--- src/rtl/pipe_pkg.sv ---
// Shared pipeline definitions: datapath widths, memory-stage FSM encoding
// and access-size codes used by the optional sub-word path (MEM_SUBWORD_EN).
package pipe_pkg;
  localparam int DATA_W = 32;
  localparam int REG_W  = 5;

  localparam logic [1:0] MEM_SIZE_WORD = 2'b00;
  localparam logic [1:0] MEM_SIZE_HALF = 2'b01;
  localparam logic [1:0] MEM_SIZE_BYTE = 2'b10;

  typedef enum logic {
    MEM_IDLE = 1'b0,
    MEM_WAIT = 1'b1
  } memState_t;
endpackage

--- src/rtl/mem_stage_load_align.sv ---
// Sub-word load extraction, store lane replication and alignment check.
// Compiled only when MEM_SUBWORD_EN is defined.
`ifdef MEM_SUBWORD_EN
module load_align
  import pipe_pkg::*;
(
  input  logic [1:0]        addrLow,
  input  logic [1:0]        memSize,
  input  logic              memSign,
  input  logic [DATA_W-1:0] rdata,
  input  logic [DATA_W-1:0] storeData,
  output logic [DATA_W-1:0] loadData,
  output logic [DATA_W-1:0] laneData,
  output logic [3:0]        byteEn,
  output logic              misaligned
);
  logic [7:0]  byteSel;
  logic [15:0] halfSel;

  assign byteSel = rdata[{addrLow, 3'b000} +: 8];
  assign halfSel = addrLow[1] ? rdata[31:16] : rdata[15:0];

  always_comb begin
    loadData   = rdata;
    laneData   = storeData;
    byteEn     = 4'b1111;
    misaligned = (addrLow != 2'b00);
    case (memSize)
      MEM_SIZE_BYTE: begin
        misaligned = 1'b0;
        byteEn     = 4'b0001 << addrLow;
        laneData   = {4{storeData[7:0]}};
        loadData   = {{24{memSign & byteSel[7]}}, byteSel};
      end
      MEM_SIZE_HALF: begin
        misaligned = addrLow[0];
        byteEn     = addrLow[1] ? 4'b1100 : 4'b0011;
        laneData   = {2{storeData[15:0]}};
        loadData   = {{16{memSign & halfSel[15]}}, halfSel};
      end
      default: ;
    endcase
  end
endmodule
`endif

--- src/rtl/mem_stage.sv ---
// MIPS memory stage: EX/MEM and MEM/WB registers, data-memory handshake with
// ack timeout, forwarding sources. MEM_SUBWORD_EN adds half/byte accesses.
module mem_stage
  import pipe_pkg::*;
#(
  parameter int                ACK_TIMEOUT       = 255,
  parameter logic [DATA_W-1:0] RESET_VECTOR_DATA = 32'h0000_0000
) (
  input  logic              clk,
  input  logic              reset,
  input  logic [DATA_W-1:0] ALUoutEX,
  input  logic [DATA_W-1:0] memwritedataEX,
  input  logic [REG_W-1:0]  regwriteaddrEX,
  input  logic              RegWriteEX,
  input  logic              MemReadEX,
  input  logic              MemWriteEX,
  input  logic              MemtoRegEX,
`ifdef MEM_SUBWORD_EN
  input  logic [1:0]        MemSizeEX,
  input  logic              MemSignEX,
  output logic [3:0]        dmem_be,
`endif
  output logic [DATA_W-1:0] ALUoutMEM,
  output logic [REG_W-1:0]  regwriteaddrMEM,
  output logic              RegWriteMEM,
  output logic              MemReadMEM,
  output logic [DATA_W-1:0] regwritedataWB,
  output logic [REG_W-1:0]  regwriteaddrWB,
  output logic              RegWriteWB,
  output logic              stallMEM,
  output logic              dmem_req,
  output logic              dmem_we,
  output logic [DATA_W-1:0] dmem_addr,
  output logic [DATA_W-1:0] dmem_wdata,
  input  logic [DATA_W-1:0] dmem_rdata,
  input  logic              dmem_ack,
  output logic              align_err,
  output logic              bus_err
);
  localparam logic [15:0] TIMEOUT_LAST = 16'(ACK_TIMEOUT - 1);

  logic [DATA_W-1:0] memwritedataMEM;
  logic              MemWriteMEM;
  logic              MemtoRegMEM;
  logic [DATA_W-1:0] loadData;
  logic              misaligned;
  logic              memOp;
  logic              accessDone;
  memState_t         stateReg, stateNext;
  logic [15:0]       cntReg, cntNext;

  // EX/MEM register: frozen while the memory access is outstanding
  always_ff @(posedge clk) begin
    if (reset) begin
      ALUoutMEM       <= RESET_VECTOR_DATA;
      memwritedataMEM <= RESET_VECTOR_DATA;
      regwriteaddrMEM <= '0;
      RegWriteMEM     <= 1'b0;
      MemReadMEM      <= 1'b0;
      MemWriteMEM     <= 1'b0;
      MemtoRegMEM     <= 1'b0;
    end else if (!stallMEM) begin
      ALUoutMEM       <= ALUoutEX;
      memwritedataMEM <= memwritedataEX;
      regwriteaddrMEM <= regwriteaddrEX;
      RegWriteMEM     <= RegWriteEX;
      MemReadMEM      <= MemReadEX;
      MemWriteMEM     <= MemWriteEX;
      MemtoRegMEM     <= MemtoRegEX;
    end
  end

`ifdef MEM_SUBWORD_EN
  logic [1:0] memSizeMEM;
  logic       memSignMEM;

  always_ff @(posedge clk) begin
    if (reset) begin
      memSizeMEM <= MEM_SIZE_WORD;
      memSignMEM <= 1'b0;
    end else if (!stallMEM) begin
      memSizeMEM <= MemSizeEX;
      memSignMEM <= MemSignEX;
    end
  end

  load_align uAlign (
    .addrLow   (ALUoutMEM[1:0]),
    .memSize   (memSizeMEM),
    .memSign   (memSignMEM),
    .rdata     (dmem_rdata),
    .storeData (memwritedataMEM),
    .loadData  (loadData),
    .laneData  (dmem_wdata),
    .byteEn    (dmem_be),
    .misaligned(misaligned)
  );
`else
  assign loadData   = dmem_rdata;
  assign dmem_wdata = memwritedataMEM;
  assign misaligned = (ALUoutMEM[1:0] != 2'b00);
`endif

  assign memOp     = MemReadMEM | MemWriteMEM;
  assign dmem_addr = ALUoutMEM;
  assign dmem_we   = dmem_req & MemWriteMEM;

  always_ff @(posedge clk) begin
    if (reset) begin
      stateReg <= MEM_IDLE;
      cntReg   <= '0;
    end else begin
      stateReg <= stateNext;
      cntReg   <= cntNext;
    end
  end

  always_comb begin
    stateNext  = stateReg;
    cntNext    = cntReg;
    dmem_req   = 1'b0;
    stallMEM   = 1'b0;
    align_err  = 1'b0;
    bus_err    = 1'b0;
    accessDone = 1'b0;
    case (stateReg)
      MEM_IDLE: begin
        cntNext = '0;
        if (memOp) begin
          if (misaligned) begin
            align_err = 1'b1;
          end else begin
            dmem_req = 1'b1;
            if (dmem_ack) begin
              accessDone = 1'b1;
            end else begin
              stallMEM  = 1'b1;
              stateNext = MEM_WAIT;
            end
          end
        end
      end
      MEM_WAIT: begin
        dmem_req = 1'b1;
        if (dmem_ack) begin
          accessDone = 1'b1;
          stateNext  = MEM_IDLE;
          cntNext    = '0;
        end else if (cntReg >= TIMEOUT_LAST) begin
          // abandoned access leaves as a bubble; stall drops this cycle
          bus_err   = 1'b1;
          stateNext = MEM_IDLE;
          cntNext   = '0;
        end else begin
          stallMEM = 1'b1;
          if (cntReg != 16'hFFFF) cntNext = cntReg + 16'd1;
        end
      end
      default: stateNext = MEM_IDLE;
    endcase
  end

  // MEM/WB register: memory ops that did not complete become bubbles
  always_ff @(posedge clk) begin
    if (reset) begin
      RegWriteWB     <= 1'b0;
      regwriteaddrWB <= '0;
      regwritedataWB <= RESET_VECTOR_DATA;
    end else if (!memOp || accessDone) begin
      RegWriteWB     <= RegWriteMEM;
      regwriteaddrWB <= regwriteaddrMEM;
      regwritedataWB <= MemtoRegMEM ? loadData : ALUoutMEM;
    end else begin
      RegWriteWB <= 1'b0;
    end
  end
endmodule
--- config.mk ---
export PLATFORM = ihp-sg13g2
export DESIGN_NAME = mem_stage
export DESIGN_NICKNAME = d
export VERILOG_FILES = /design/src/rtl/pipe_pkg.sv /design/src/rtl/mem_stage_load_align.sv /design/src/rtl/mem_stage.sv
export SDC_FILE = /design/constraint.sdc
export NUM_CORES = 1
export LEC_CHECK = 0
export ABC_AREA = 1
export BUFFER_PORTS_ARGS = -buffer_cell sg13g2_buf_4
export CAP_MARGIN = 20
export CORE_MARGIN = 20
export CORE_UTILIZATION = 33
export DETAILED_ROUTE_END_ITERATION = 6
export PLACE_DENSITY = 0.64
export SKIP_LAST_GASP = 1
export SYNTH_ARGS = -nofsm -noshare
export SYNTH_HDL_FRONTEND = slang
export SYNTH_HIERARCHICAL = 1
export SYNTH_SLANG_ARGS = --single-unit
--- constraint.sdc ---
create_clock -name clk -period 1.6 [get_ports clk]
set_clock_uncertainty 0.1 [all_clocks]
set_input_delay 0.32 -clock clk [delete_from_list [all_inputs] [get_ports clk]]
set_output_delay 0.32 -clock clk [all_outputs]
set_load 0.01 [all_outputs]
# Word level (Yosys, flattened, before mapping)
# Index checks and enable logic that the tools add are counted.
[totals]
ff_bits = 128
in_bits = 108
elab_cells = 48
[classes]
n_addsub = 1
n_lt_le_gt_ge = 1
eq_ne = 2
muxes = 24
n_bitwise = 4
reduce_logical = 4
[op_table]
columns = ["operator", "count"]
rows = [
  ["two-way mux 16 bit", 3],
  ["two-way mux 32 bit", 1],
  ["case mux 16 bit (2 select lines)", 1],
  ["adder 16 x 1 -> 16 bit (second input constant)", 1],
  [">= comparator 16 x 8 -> 1 bit (second input constant)", 1],
  ["two-way mux 1 bit", 16],
  ["inequality test 16 bit (second input constant)", 1],
  ["case mux 1 bit (2 select lines)", 3],
  ["inequality test 4 x 2 -> 1 bit (second input constant)", 1],
  ["NOT 1 bit", 2],
  ["nonzero test 2 bit", 1],
  ["OR reduction 2 bit", 1],
  ["bitwise AND 1 bit", 1],
  ["logical NOT 1 bit", 1],
  ["logical OR 1 bit", 1],
  ["bitwise OR 1 bit", 1],
]

# Longest topological paths before layout
# Gate-level depths: netlist of the first run.
[logic_depth]
ltp_word = 7
ltp_mapped = 9
ltp_nobuf = 7

# Worst setup path after synthesis of the first run
# No wires, ideal clock.
[synth_path]
path_kind = "input to output"
start = "input dmem_ack"
end = "output stallMEM"
arrival_ns = 0.731
slack_ns = 0.449
stages = 5
n_path_buf = 2
path_cell_list = "nor2_1 nand2_1 nand2_2 buf_8 buf_4"
[synth_via]
elab_chain_cells = 4
word_cells_on_any_way = 5
[synth_lines]
columns = ["item", "line_no", "source"]
rows = [
  ["from (decl)", "mem_stage.sv:36", "input logic dmem_ack,"],
  ["two-way mux 1 bit", "mem_stage.sv:134", "if (dmem_ack) begin"],
  ["two-way mux 1 bit", "mem_stage.sv:130", "if (misaligned) begin"],
  ["two-way mux 1 bit", "mem_stage.sv:129", "if (memOp) begin"],
  ["case mux 1 bit (2 select lines) *", "mem_stage.sv:126", "case (stateReg)"],
  ["to (decl)", "mem_stage.sv:30", "output logic stallMEM,"],
]
# Mark *: on every way between the ends. The rest lies on a longest branch, timed or not.

# Worst setup path in the final report of the first run
[layout_path]
start = "register cntReg[4]"
end = "output stallMEM"
[layout_via]
elab_chain_cells = 4
[layout_lines]
columns = ["item", "line_no", "source"]
rows = [
  ["from (decl)", "mem_stage.sv:50", "logic [15:0] cntReg, cntNext;"],
  ["from (signal assigned)", "mem_stage.sv:114", "cntReg <= cntNext;"],
  [">= comparator 16 x 8 -> 1 bit", "mem_stage.sv:149", "end else if (cntReg >= TIMEOUT_LAST) begin"],
  ["two-way mux 1 bit", "mem_stage.sv:149", ""],
  ["two-way mux 1 bit", "mem_stage.sv:145", "if (dmem_ack) begin"],
  ["case mux 1 bit (2 select lines)", "mem_stage.sv:126", ""],
]
# No other way between the ends.

==> flow_summary.json, run 1 <==
{
  "die_height_um": 229,
  "synth_area_leaders": "dfrbpq_1 (50%), nor2b_1 (8.3%), nand2_1 (6.8%), nand3_1 (5.7%), inv_1 (5.2%)",
  "diodes": 0,
  "cts_sinks": 120,
  "arrival_ns": 1.05,
  "vias_per_cell": 4.57,
  "portBuffers": 253,
  "max_freq_ghz": 0.680,
  "r2r_end": "ALUoutMEM[13]",
  "r2r_start": "cntReg[4]",
  "clk_path_buf_depth": 3,
  "first_pass_iters": 6,
  "post-route-period-util": 0.919,
  "synth_cell_type_count": 23,
  "drive_gt1_frac": 0.272,
  "slew_headroom": 0.877,
  "use_metal2": 0.176,
  "fin_setup_tns_ns": 0,
  "slew_violations": 0,
  "multi_input_area_mm2": 0.00439,
  "cts_root_buf": "buf_8",
  "fill_cells": 2112,
  "routed-via-count": 5730,
  "critPathMaxFanout": 3,
  "hpwlAfterDp_um": 24500,
  "failed_checks": "fanout limit",
  "clock_latency_ns": 0.36,
  "cellPowerDensity_mw_per_mm2": 589,
  "synth_area_leader_cell": "dfrbpq_1",
  "netlist_area_mm2": 0.0118,
  "min_path_type": "in2reg",
  "overflow": 0,
  "top_usage_layer": "Metal2",
  "max_stage_delay_ns": 0.21,
  "grt_usage": 0.0755,
  "h-tree-depth": 5,
  "grt_max_degree": 17,
  "ant_nets": 0,
  "grt_util_metal3": 0.130,
  "syn2layout_area_growth_pct": 49.9,
  "yosysWarningCount": 3,
  "total_leakage_power_nw": 1210,
  "cp.required_ns": 1.18,
  "grtUsagemetal4": 0,
  "drtIter0Drc": 195,
  "syn_inst": 829,
  "synth-seq-cells": 120,
  "timing_hold_violations_final": 0,
  "drc": 0,
  "std_cell_rows": 49,
  "slowest_stage": "dfrbpq_1",
  "grt_pass1_vias": 6206,
  "ys_seq_area_frac": 0.499,
  "fp.coreArea_mm2": 0.0349,
  "synth_top_area_share": 0.499,
  "irDropWorstVdd_mv": 13.9,
  "cp_cell_sequence": "nand2_2 -> nor2_1 -> nand2_2 -> nand2_2 -> nand2_2 -> buf_4",
  "cts_tree": "built",
  "wl_per_cell_um": 23.7,
  "fin_crit_ns": 1.47,
  "die_w_um": 229,
  "tightest_slew_ns": 0.307,
  "cts.reportedPaths.clkPinSlew_ns": 0.02,
  "taps": 0,
  "initial_core_util": 0.337,
  "postSynthAreaPerCell_um2": 14.2,
  "wl_um": 29700,
  "hold_end": "ALUoutMEM[6]",
  "setup_viol": 0,
  "place_congestion": 0.572,
  "setup.worst_path.class": "reg2out",
  "outcome": "finished with violations",
  "io_pins": 254,
  "hold_depth": 5,
  "grt_pass1_wl_um": 44200,
  "fin_nets": 1355,
  "hp-start": "ALUoutEX[6]",
  "worst-r2r-setup-slack_ns": 0.16,
  "total_power_mw": 10.4,
  "maxCapViolCount": 0,
  "layout_common_cells": "buf_4 (256), dfrbpq_1 (120), tiehi (120), inv_1 (120), nand2_1 (110)",
  "cp-end-kind": "primary output",
  "final_common_cell": "buf_4",
  "drv_fanout": 1,
  "regArea_mm2": 0.00588,
  "rsz0062_at_grt": "no",
  "antenna_found_initial": 0,
  "crit_top_cell": "nand2_2",
  "die_area_mm2": 0.0524,
  "reg2reg_depth": 11,
  "worst_setup_path_start_kind": "flip-flop",
  "tritoncts.num_buffers": 49
}
[power by group]
group          internal (mW)  switching, mW
combinational          0.896          0.750
sequential              4.47          0.143
clock                   2.97           1.17
[critical path, delay by kind of cell (launching register included)]
kind,cells,cell delay [ns]
flops,1,0.21
buf+inv,1,0.11
simple gates,5,0.37
[timing repair]
item,in CTS,in global routing
endpoints found under the hold margin,1,0
resized for setup,0,5
setup buffers,3,0
endpoints found under the setup margin,1,24
pin swaps,1,0
hold buffers,1,0
[metal layers]
metal	part of all wire	routed length (um)	vias up
Metal1	-	-	3315
Metal2	0.51	15200	2389
Metal3	0.48	14200	26
Metal4	0.0066	196	0
Metal5	0	0	-
[cell families (layout without fill, tap and decap cells)]
| logic type | count (synthesis) | count (layout) | share of synthesized area |
|---|---|---|---|
| flops | 120 | 120 | 0.499 |
| buf+inv | 199 | 504 | 0.128 |
| simple gates | 470 | 470 | 0.341 |
| compound gates | 38 | 38 | 0.0297 |
| other cells | 1 | 120 | 0.000616 |
| xor+xnor | 1 | 1 | 0.00123 |
[area by class of cell]
class                           instances  area share
Timing Repair Buffer                  333       0.245
Tie cell                              120      0.0493
Clock buffer                           49      0.0852
Multi-Input combinational cell        509       0.249
Sequential cell                       120       0.333
Clock inverter                          8     0.00247
Inverter                              114      0.0356
[flip-flops by register name, summed over array words and instances, names as in the netlist]
| signal | cells |
|---|---|
| MemWriteMEM | 1 |
| regwriteaddrMEM | 5 |
| regwriteaddrWB | 5 |
| dmem_wdata | 32 |
| ALUoutMEM | 32 |
| MemtoRegMEM | 1 |
| regwritedataWB | 32 |
| cntReg | 8 |
| stateReg | 1 |
| RegWriteWB | 1 |
| MemReadMEM | 1 |
| RegWriteMEM | 1 |
[cell usage after synthesis]
master and n:
dfrbpq_1 120, inv_1 113, nand2_1 111, nor2b_1 108, nor2_1 84, nand3_1 74
buf_1 52, nand2b_1 39, a21oi_1 37, nor3_1 32, buf_4 22, nor3_2 11
buf_8 6, buf_2 5, nand2_2 5, nor2_2 3, a21oi_2 1, and3_1 1
inv_4 1, nand2b_2 1, nor2b_2 1, tiehi 1, xnor2_1 1
[through the flow]
| step | util | cells | hold slack (ns) | cell area (um2) | worst slack, ns |
|---|---|---|---|---|---|
| 2_1_floorplan | - | 948 | 0.146 | 12600 | 0.449 |
| 3_3_place_gp | 0.459 | 1192 | 0.161 | 16000 | 0.193 |
| 3_5_place_dp | 0.459 | 1192 | 0.164 | 16000 | 0.179 |
| 4_1_cts | 0.505 | 1253 | 0.0785 | 17600 | 0.0585 |
| 5_1_grt | 0.505 | 1253 | 0.0665 | 17600 | 0.0134 |
| 6_report | 0.505 | 1253 | 0.108 | 17600 | 0.129 |
[worst max-delay path by stage]
| stage | from | end | slack [ns] | cells past startpoint |
|---|---|---|---|---|
| 5_1_grt | cntReg[4] | stallMEM | 0.01 | 6 |
| 4_1_cts | ALUoutMEM[1] | stallMEM | 0.06 | 4 |
| 3_3_place_gp | dmem_ack | ALUoutMEM[13] | 0.19 | 8 |
| 3_5_place_dp | dmem_ack | dmem_wdata[11] | 0.18 | 9 |
| 2_1_floorplan | dmem_ack | stallMEM | 0.45 | 5 |
| 6_report | cntReg[4] | stallMEM | 0.13 | 6 |
(Power assumes the default switching activity.)
==> inputs of run 2 (changes only) <==
--- a/config.mk
+++ b/config.mk
@@ -6,12 +6,12 @@
 export NUM_CORES = 1
 export LEC_CHECK = 0
 export ABC_AREA = 1
-export BUFFER_PORTS_ARGS = -buffer_cell sg13g2_buf_4
 export CAP_MARGIN = 20
 export CORE_MARGIN = 20
 export CORE_UTILIZATION = 33
 export DETAILED_ROUTE_END_ITERATION = 6
-export PLACE_DENSITY = 0.64
+export DONT_BUFFER_PORTS = 1
+export PLACE_DENSITY = 0.56
 export SKIP_LAST_GASP = 1
 export SYNTH_ARGS = -nofsm -noshare
 export SYNTH_HDL_FRONTEND = slang
==> constraint.sdc (replaced) <==
create_clock -name clk -period 1.6 [get_ports clk]
set_clock_uncertainty 0.1 [all_clocks]
set_input_delay 0.08 -clock clk [delete_from_list [all_inputs] [get_ports clk]]
set_output_delay 0.08 -clock clk [all_outputs]
set_load 0.1 [all_outputs]
==> run 2 against run 1 <==
The flow finishes with violations (hold timing, fanout limit). Cell count decreased by 2.0%. First-iteration DRC count increased by 24%. Global-route usage about the same. Sequential power about the same. Worst setup slack got worse by 0.020 ns. Critical endpoint is now regwritedataWB[1]. Largest power group unchanged.
==> flow_summary.json, run 2 (synthesis results as in run 1) <==
{
  "timing.hold.ws_ns": -0.0321,
  "cts_sinks": 120,
  "final_common_cell": "buf_1",
  "portBuffers": 0,
  "drc": 0,
  "die_area_mm2": 0.0524,
  "slew_headroom": 0.808,
  "arrival_ns": 1.64,
  "grt_max_degree": 27,
  "overflow": 0,
  "outcome": "finished with violations",
  "cts_root_buf": "buf_8",
  "cp-end-kind": "flip-flop",
  "initial_core_util": 0.337,
  "placed_cells": 1055,
  "std_cell_rows": 49,
  "post-route-period-util": 0.932,
  "place_congestion": 0.558,
  "syn2layout_area_growth_pct": 42.3,
  "pre_cts_ws_ns": 0.175,
  "cp.required_ns": 1.75,
  "cts_tree": "built",
  "taps": 0,
  "max_freq_ghz": 0.671,
  "wl_um": 29500,
  "tritoncts.num_buffers": 49,
  "critPathMaxFanout": 7,
  "setup_viol": 0,
  "h-tree-depth": 5,
  "irDropWorstVdd_mv": 10.2,
  "hpwlAfterDp_um": 21900,
  "total_leakage_power_nw": 1250,
  "maxCapViolCount": 0,
  "worst_setup_path_start_kind": "flip-flop",
  "die_w_um": 229,
  "tightest_slew_ns": 0.481,
  "fin_nets": 1330,
  "clock_latency_ns": 0.36,
  "wl_per_cell_um": 24.1,
  "clk_path_buf_depth": 3,
  "grt_usage": 0.0753,
  "die_height_um": 229,
  "ant_nets": 0,
  "failed_checks": "hold timing, fanout limit",
  "stdcell_count": 1228,
  "rsz0062_at_grt": "yes",
  "vias_per_cell": 4.77,
  "diodes": 0,
  "io_pins": 254,
  "routed-via-count": 5863,
  "fin_setup_tns_ns": 0,
  "cellPowerDensity_mw_per_mm2": 689,
  "grt_pass1_wl_um": 43600,
  "first_pass_iters": 4,
  "drv_fanout": 1,
  "cts.reportedPaths.clkPinSlew_ns": 0.02,
  "drive_gt1_frac": 0.103,
  "layout_common_cells": "buf_1 (143), dfrbpq_1 (120), tiehi (120), inv_1 (120), dlygate4sd3_1 (113)",
  "drtIter0Drc": 241,
  "setup.worst_path.class": "reg2reg",
  "antenna_found_initial": 1,
  "fin_crit_ns": 1.49,
  "grt_pass1_vias": 6248,
  "setup_ws_ns": 0.109,
  "post-route-util": 0.480,
  "fp.coreArea_mm2": 0.0349,
  "timing_hold_violations_final": 15,
  "min_path_type": "in2reg",
  "slew_violations": 0
}
## run 2: area by class of cell
type / instances / area, um2
Clock buffer: 49 / 1500
Clock inverter: 8 / 43.5
Fill cell: 2096 / 18200
Inverter: 114 / 635
Multi-Input combinational cell: 509 / 4390
Sequential cell: 120 / 5880
Tie cell: 120 / 871
Timing Repair Buffer: 308 / 3440
## run 2: layer usage
metal | routed length, um | vias to the layer above | global-route usage
Metal5 | 0 | - | 0
Metal4 | 610 | 0 | 0.00404
Metal3 | 13700 | 79 | 0.126
Metal2 | 15200 | 2522 | 0.177
Metal1 | - | 3262 | -
## run 2: where the power goes
| group | internal [mW] | switching [mW] |
|---|---|---|
| Clock | 2.97 | 1.17 |
| Sequential | 4.47 | 0.112 |
| Combinational | 0.756 | 2.06 |
| Total | 8.20 | 3.35 |
## run 2: what timing repair did
action | in CTS | in global routing
gates resized for setup | 1 | 16
hold buffers | 113 | 0
gates cloned | 0 | 0
endpoints found under the hold margin | 120 | 0
pin swaps | 1 | 0
endpoints found under the setup margin | 1 | 24
setup buffers | 1 | 0
## run 2: critical path: stages (launching register included)
cell	delay (ns)
dfrbpq_1	0.19
inv_1	0.07
a21oi_2	0.11
nand2_2	0.07
nand2b_2	0.10
buf_8	0.11
buf_2	0.11
nor2b_1	0.04
nor3_1	0.10
dlygate4sd3_1	0.38
## run 2: worst paths after layout
check / startpoint / to / slack, ns / depth (start not counted)
worst max-delay path: ALUoutMEM[1] / regwritedataWB[1] / 0.11 / 9
worst min-delay path: reset / cntReg[4] / -0.03 / 3
worst max register to register: ALUoutMEM[1] / regwritedataWB[1] / 0.11 / 9
worst min register to register: cntReg[0] / cntReg[0] / 0.18 / 1
## run 2: stage by stage
stage | instance area [um2] | power (mW)
detailed placement | 13300 | 7.17
finish | 16800 | 11.5
global placement | 13300 | 7.16
CTS | 16700 | 11.6
floorplan | 12600 | 6.82
global route | 16800 | 12.0
==> inputs of run 3 (changes only) <==
--- a/config.mk
+++ b/config.mk
@@ -7,10 +7,12 @@
 export LEC_CHECK = 0
 export ABC_AREA = 1
 export CAP_MARGIN = 20
+export CORE_ASPECT_RATIO = 1.5
 export CORE_MARGIN = 20
 export CORE_UTILIZATION = 33
 export DETAILED_ROUTE_END_ITERATION = 6
 export DONT_BUFFER_PORTS = 1
+export MAX_ROUTING_LAYER = Metal4
 export PLACE_DENSITY = 0.56
 export SKIP_LAST_GASP = 1
 export SYNTH_ARGS = -nofsm -noshare
==> constraint.sdc (replaced) <==
create_clock -name clk -period 1.38 [get_ports clk]
set_clock_uncertainty 0.1 [all_clocks]
set_input_delay 0.069 -clock clk [delete_from_list [all_inputs] [get_ports clk]]
set_output_delay 0.069 -clock clk [all_outputs]
set_load 0.1 [all_outputs]
==> run 3 against run 2 <==
The run ends with fanout limit unresolved. Clock-buffer cell count is 1 higher. First-iteration DRC count is 15% higher. Sequential share of layout area is 0.69 points lower. Cell area is 2.2% higher. Wire length is 1.2% lower. Largest cell class unchanged. Largest power group unchanged.
==> flow_summary.json, run 3 (synthesis results as in run 1) <==
{
  "switching_share": 0.290,
  "total_power_mw": 13.4,
  "wl_um": 29200,
  "clock_latency_ns": 0.37,
  "slew_violations": 0,
  "drc": 0,
  "overflow": 0,
  "arrival_ns": 1.47,
  "place_congestion": 0.696,
  "hp-start": "dmem_ack",
  "routed-via-count": 5982,
  "outcome": "finished with violations",
  "r2r_start": "MemWriteMEM",
  "die_w_um": 194,
  "fp.coreArea_mm2": 0.0349,
  "crit_top_cell": "buf_1",
  "min_path_type": "in2reg",
  "post-route-period-util": 0.953,
  "setup_viol": 0,
  "cts_sinks": 120,
  "die_height_um": 271,
  "first_pass_iters": 4,
  "post-route-util": 0.490,
  "p_comb_frac": 0.245,
  "critPathMaxFanout": 8,
  "cts_tree": "built",
  "cellPowerDensity_mw_per_mm2": 783,
  "failed_checks": "fanout limit",
  "drive_gt1_frac": 0.119,
  "worst_setup_path_start_kind": "flip-flop",
  "fin_setup_tns_ns": 0,
  "seqPwrFrac": 0.396,
  "portBuffers": 0,
  "vias_per_cell": 4.79,
  "die_area_mm2": 0.0527,
  "slowest_stage": "buf_1",
  "crit_family": "buffers and inverters",
  "final_common_cell": "buf_1",
  "tritoncts.num_buffers": 49,
  "taps": 0,
  "timing_hold_violations_final": 0,
  "wl_per_cell_um": 23.4,
  "grt_usage": 0.102,
  "irDropWorstVdd_mv": 9.53,
  "p_switching_mw": 3.89,
  "cp-end-kind": "flip-flop",
  "timing.hold.ws_ns": 0.0625,
  "antenna_found_initial": 0,
  "drtIter0Drc": 276,
  "reg2reg_depth": 9,
  "fin_nets": 1350,
  "slew_headroom": 0.813,
  "drv_fanout": 1,
  "grt_pass1_wl_um": 43200,
  "initial_core_util": 0.337,
  "max_freq_ghz": 0.760,
  "grt_pass1_vias": 6244,
  "cts_root_buf": "buf_8",
  "syn2layout_area_growth_pct": 45.4,
  "clk_path_buf_depth": 3,
  "total_leakage_power_nw": 1240,
  "fin_crit_ns": 1.32,
  "path_buf_inv": 3,
  "tightest_slew_ns": 0.469,
  "setup.worst_path.class": "reg2reg",
  "cp_cell_sequence": "nor2_2 -> nor2_1 -> nand2_1 -> buf_1 -> buf_1 -> buf_1 -> nand3_1 -> nand2_1 -> nor2b_1",
  "maxCapViolCount": 0,
  "ant_nets": 0,
  "std_cell_rows": 60,
  "rsz0062_at_grt": "yes",
  "diodes": 0,
  "h-tree-depth": 5,
  "grt_max_degree": 40,
  "io_pins": 254,
  "cp.required_ns": 1.53,
  "p_int_mw": 9.51,
  "worstSetupPathDepth": 9,
  "cts.reportedPaths.clkPinSlew_ns": 0.02,
  "p_clk_frac": 0.359,
  "layout_common_cells": "buf_1 (148), inv_1 (121), tiehi (120)",
  "hold_depth": 6,
  "hpwlAfterDp_um": 21700,
  "max_stage_delay_ns": 0.20,
  "crit_start": "MemWriteMEM"
}
-- run 3: cell count changes in the layout (fill, tap and decap cells not counted), moves of 2 or more --
cell,change
buf_1,+5
buf_16,+2
buf_2,+2
buf_4,+9
buf_8,+4
dfrbpq_1,-5
dfrbpq_2,+5
-- run 3: what timing repair did --
item	in CTS	in global routing
setup buffers	3	7
gates resized for setup	6	15
pin swaps	1	3
hold buffers	112	0
hold endpoints to repair	120	0
setup endpoints to repair	1	58
-- run 3: area by class of cell --
| cell class | count | area (um2) |
|---|---|---|
| clock buffers | 50 | 1510 |
| tie cells | 120 | 871 |
| flip-flops and latches | 120 | 5890 |
| multi-input cells | 509 | 4390 |
| fillers | 2076 | 17800 |
| repair buffers | 328 | 3790 |
| clock inverters | 8 | 43.5 |
| inverters | 114 | 626 |
-- run 3: worst paths after layout --
path | endpoint | slack (ns)
worst min register to register | cntReg[0] | 0.17
worst min-delay path | ALUoutMEM[11] | 0.06
worst max register to register | dmem_wdata[24] | 0.06
worst max-delay path | dmem_wdata[24] | 0.06
-- run 3: metal layers --
metal	vias up	track usage	routed length (um)
Metal5	-	-	0
Metal2	2565	0.195	16400
Metal1	3309	-	-
Metal4	0	0.00175	774
Metal3	108	0.108	12000
-- run 3: metrics by stage --
step | setup WS (ns) | std cells | instance area [um2]
after floorplan | -0.0381 | 948 | 12600
after global placement | 0.107 | 1063 | 13500
after detailed placement | 0.0912 | 1063 | 13500
after CTS | 0.000343 | 1236 | 16900
after global routing | -0.0421 | 1249 | 17100
final | 0.0645 | 1249 | 17100
-- run 3: power by group through the flow --
| stage | sequential (mW) | clock (mW) | combinational (mW) |
|---|---|---|---|
| finish | 5.31 | 4.82 | 3.28 |
| CTS | 5.31 | 4.90 | 3.26 |
| detailed placement | 5.34 | 0 | 3.03 |
| global placement | 5.34 | 0 | 3.02 |
| floorplan | 6.58 | 0 | 1.33 |
| global route | 5.34 | 5.11 | 3.48 |
-- run 3: worst register-to-register path, delay by kind of cell, from the launching register on --
family	cells	stage delay (ns)
buf+inv	3	0.49
simple gates	6	0.42
flops	1	0.18
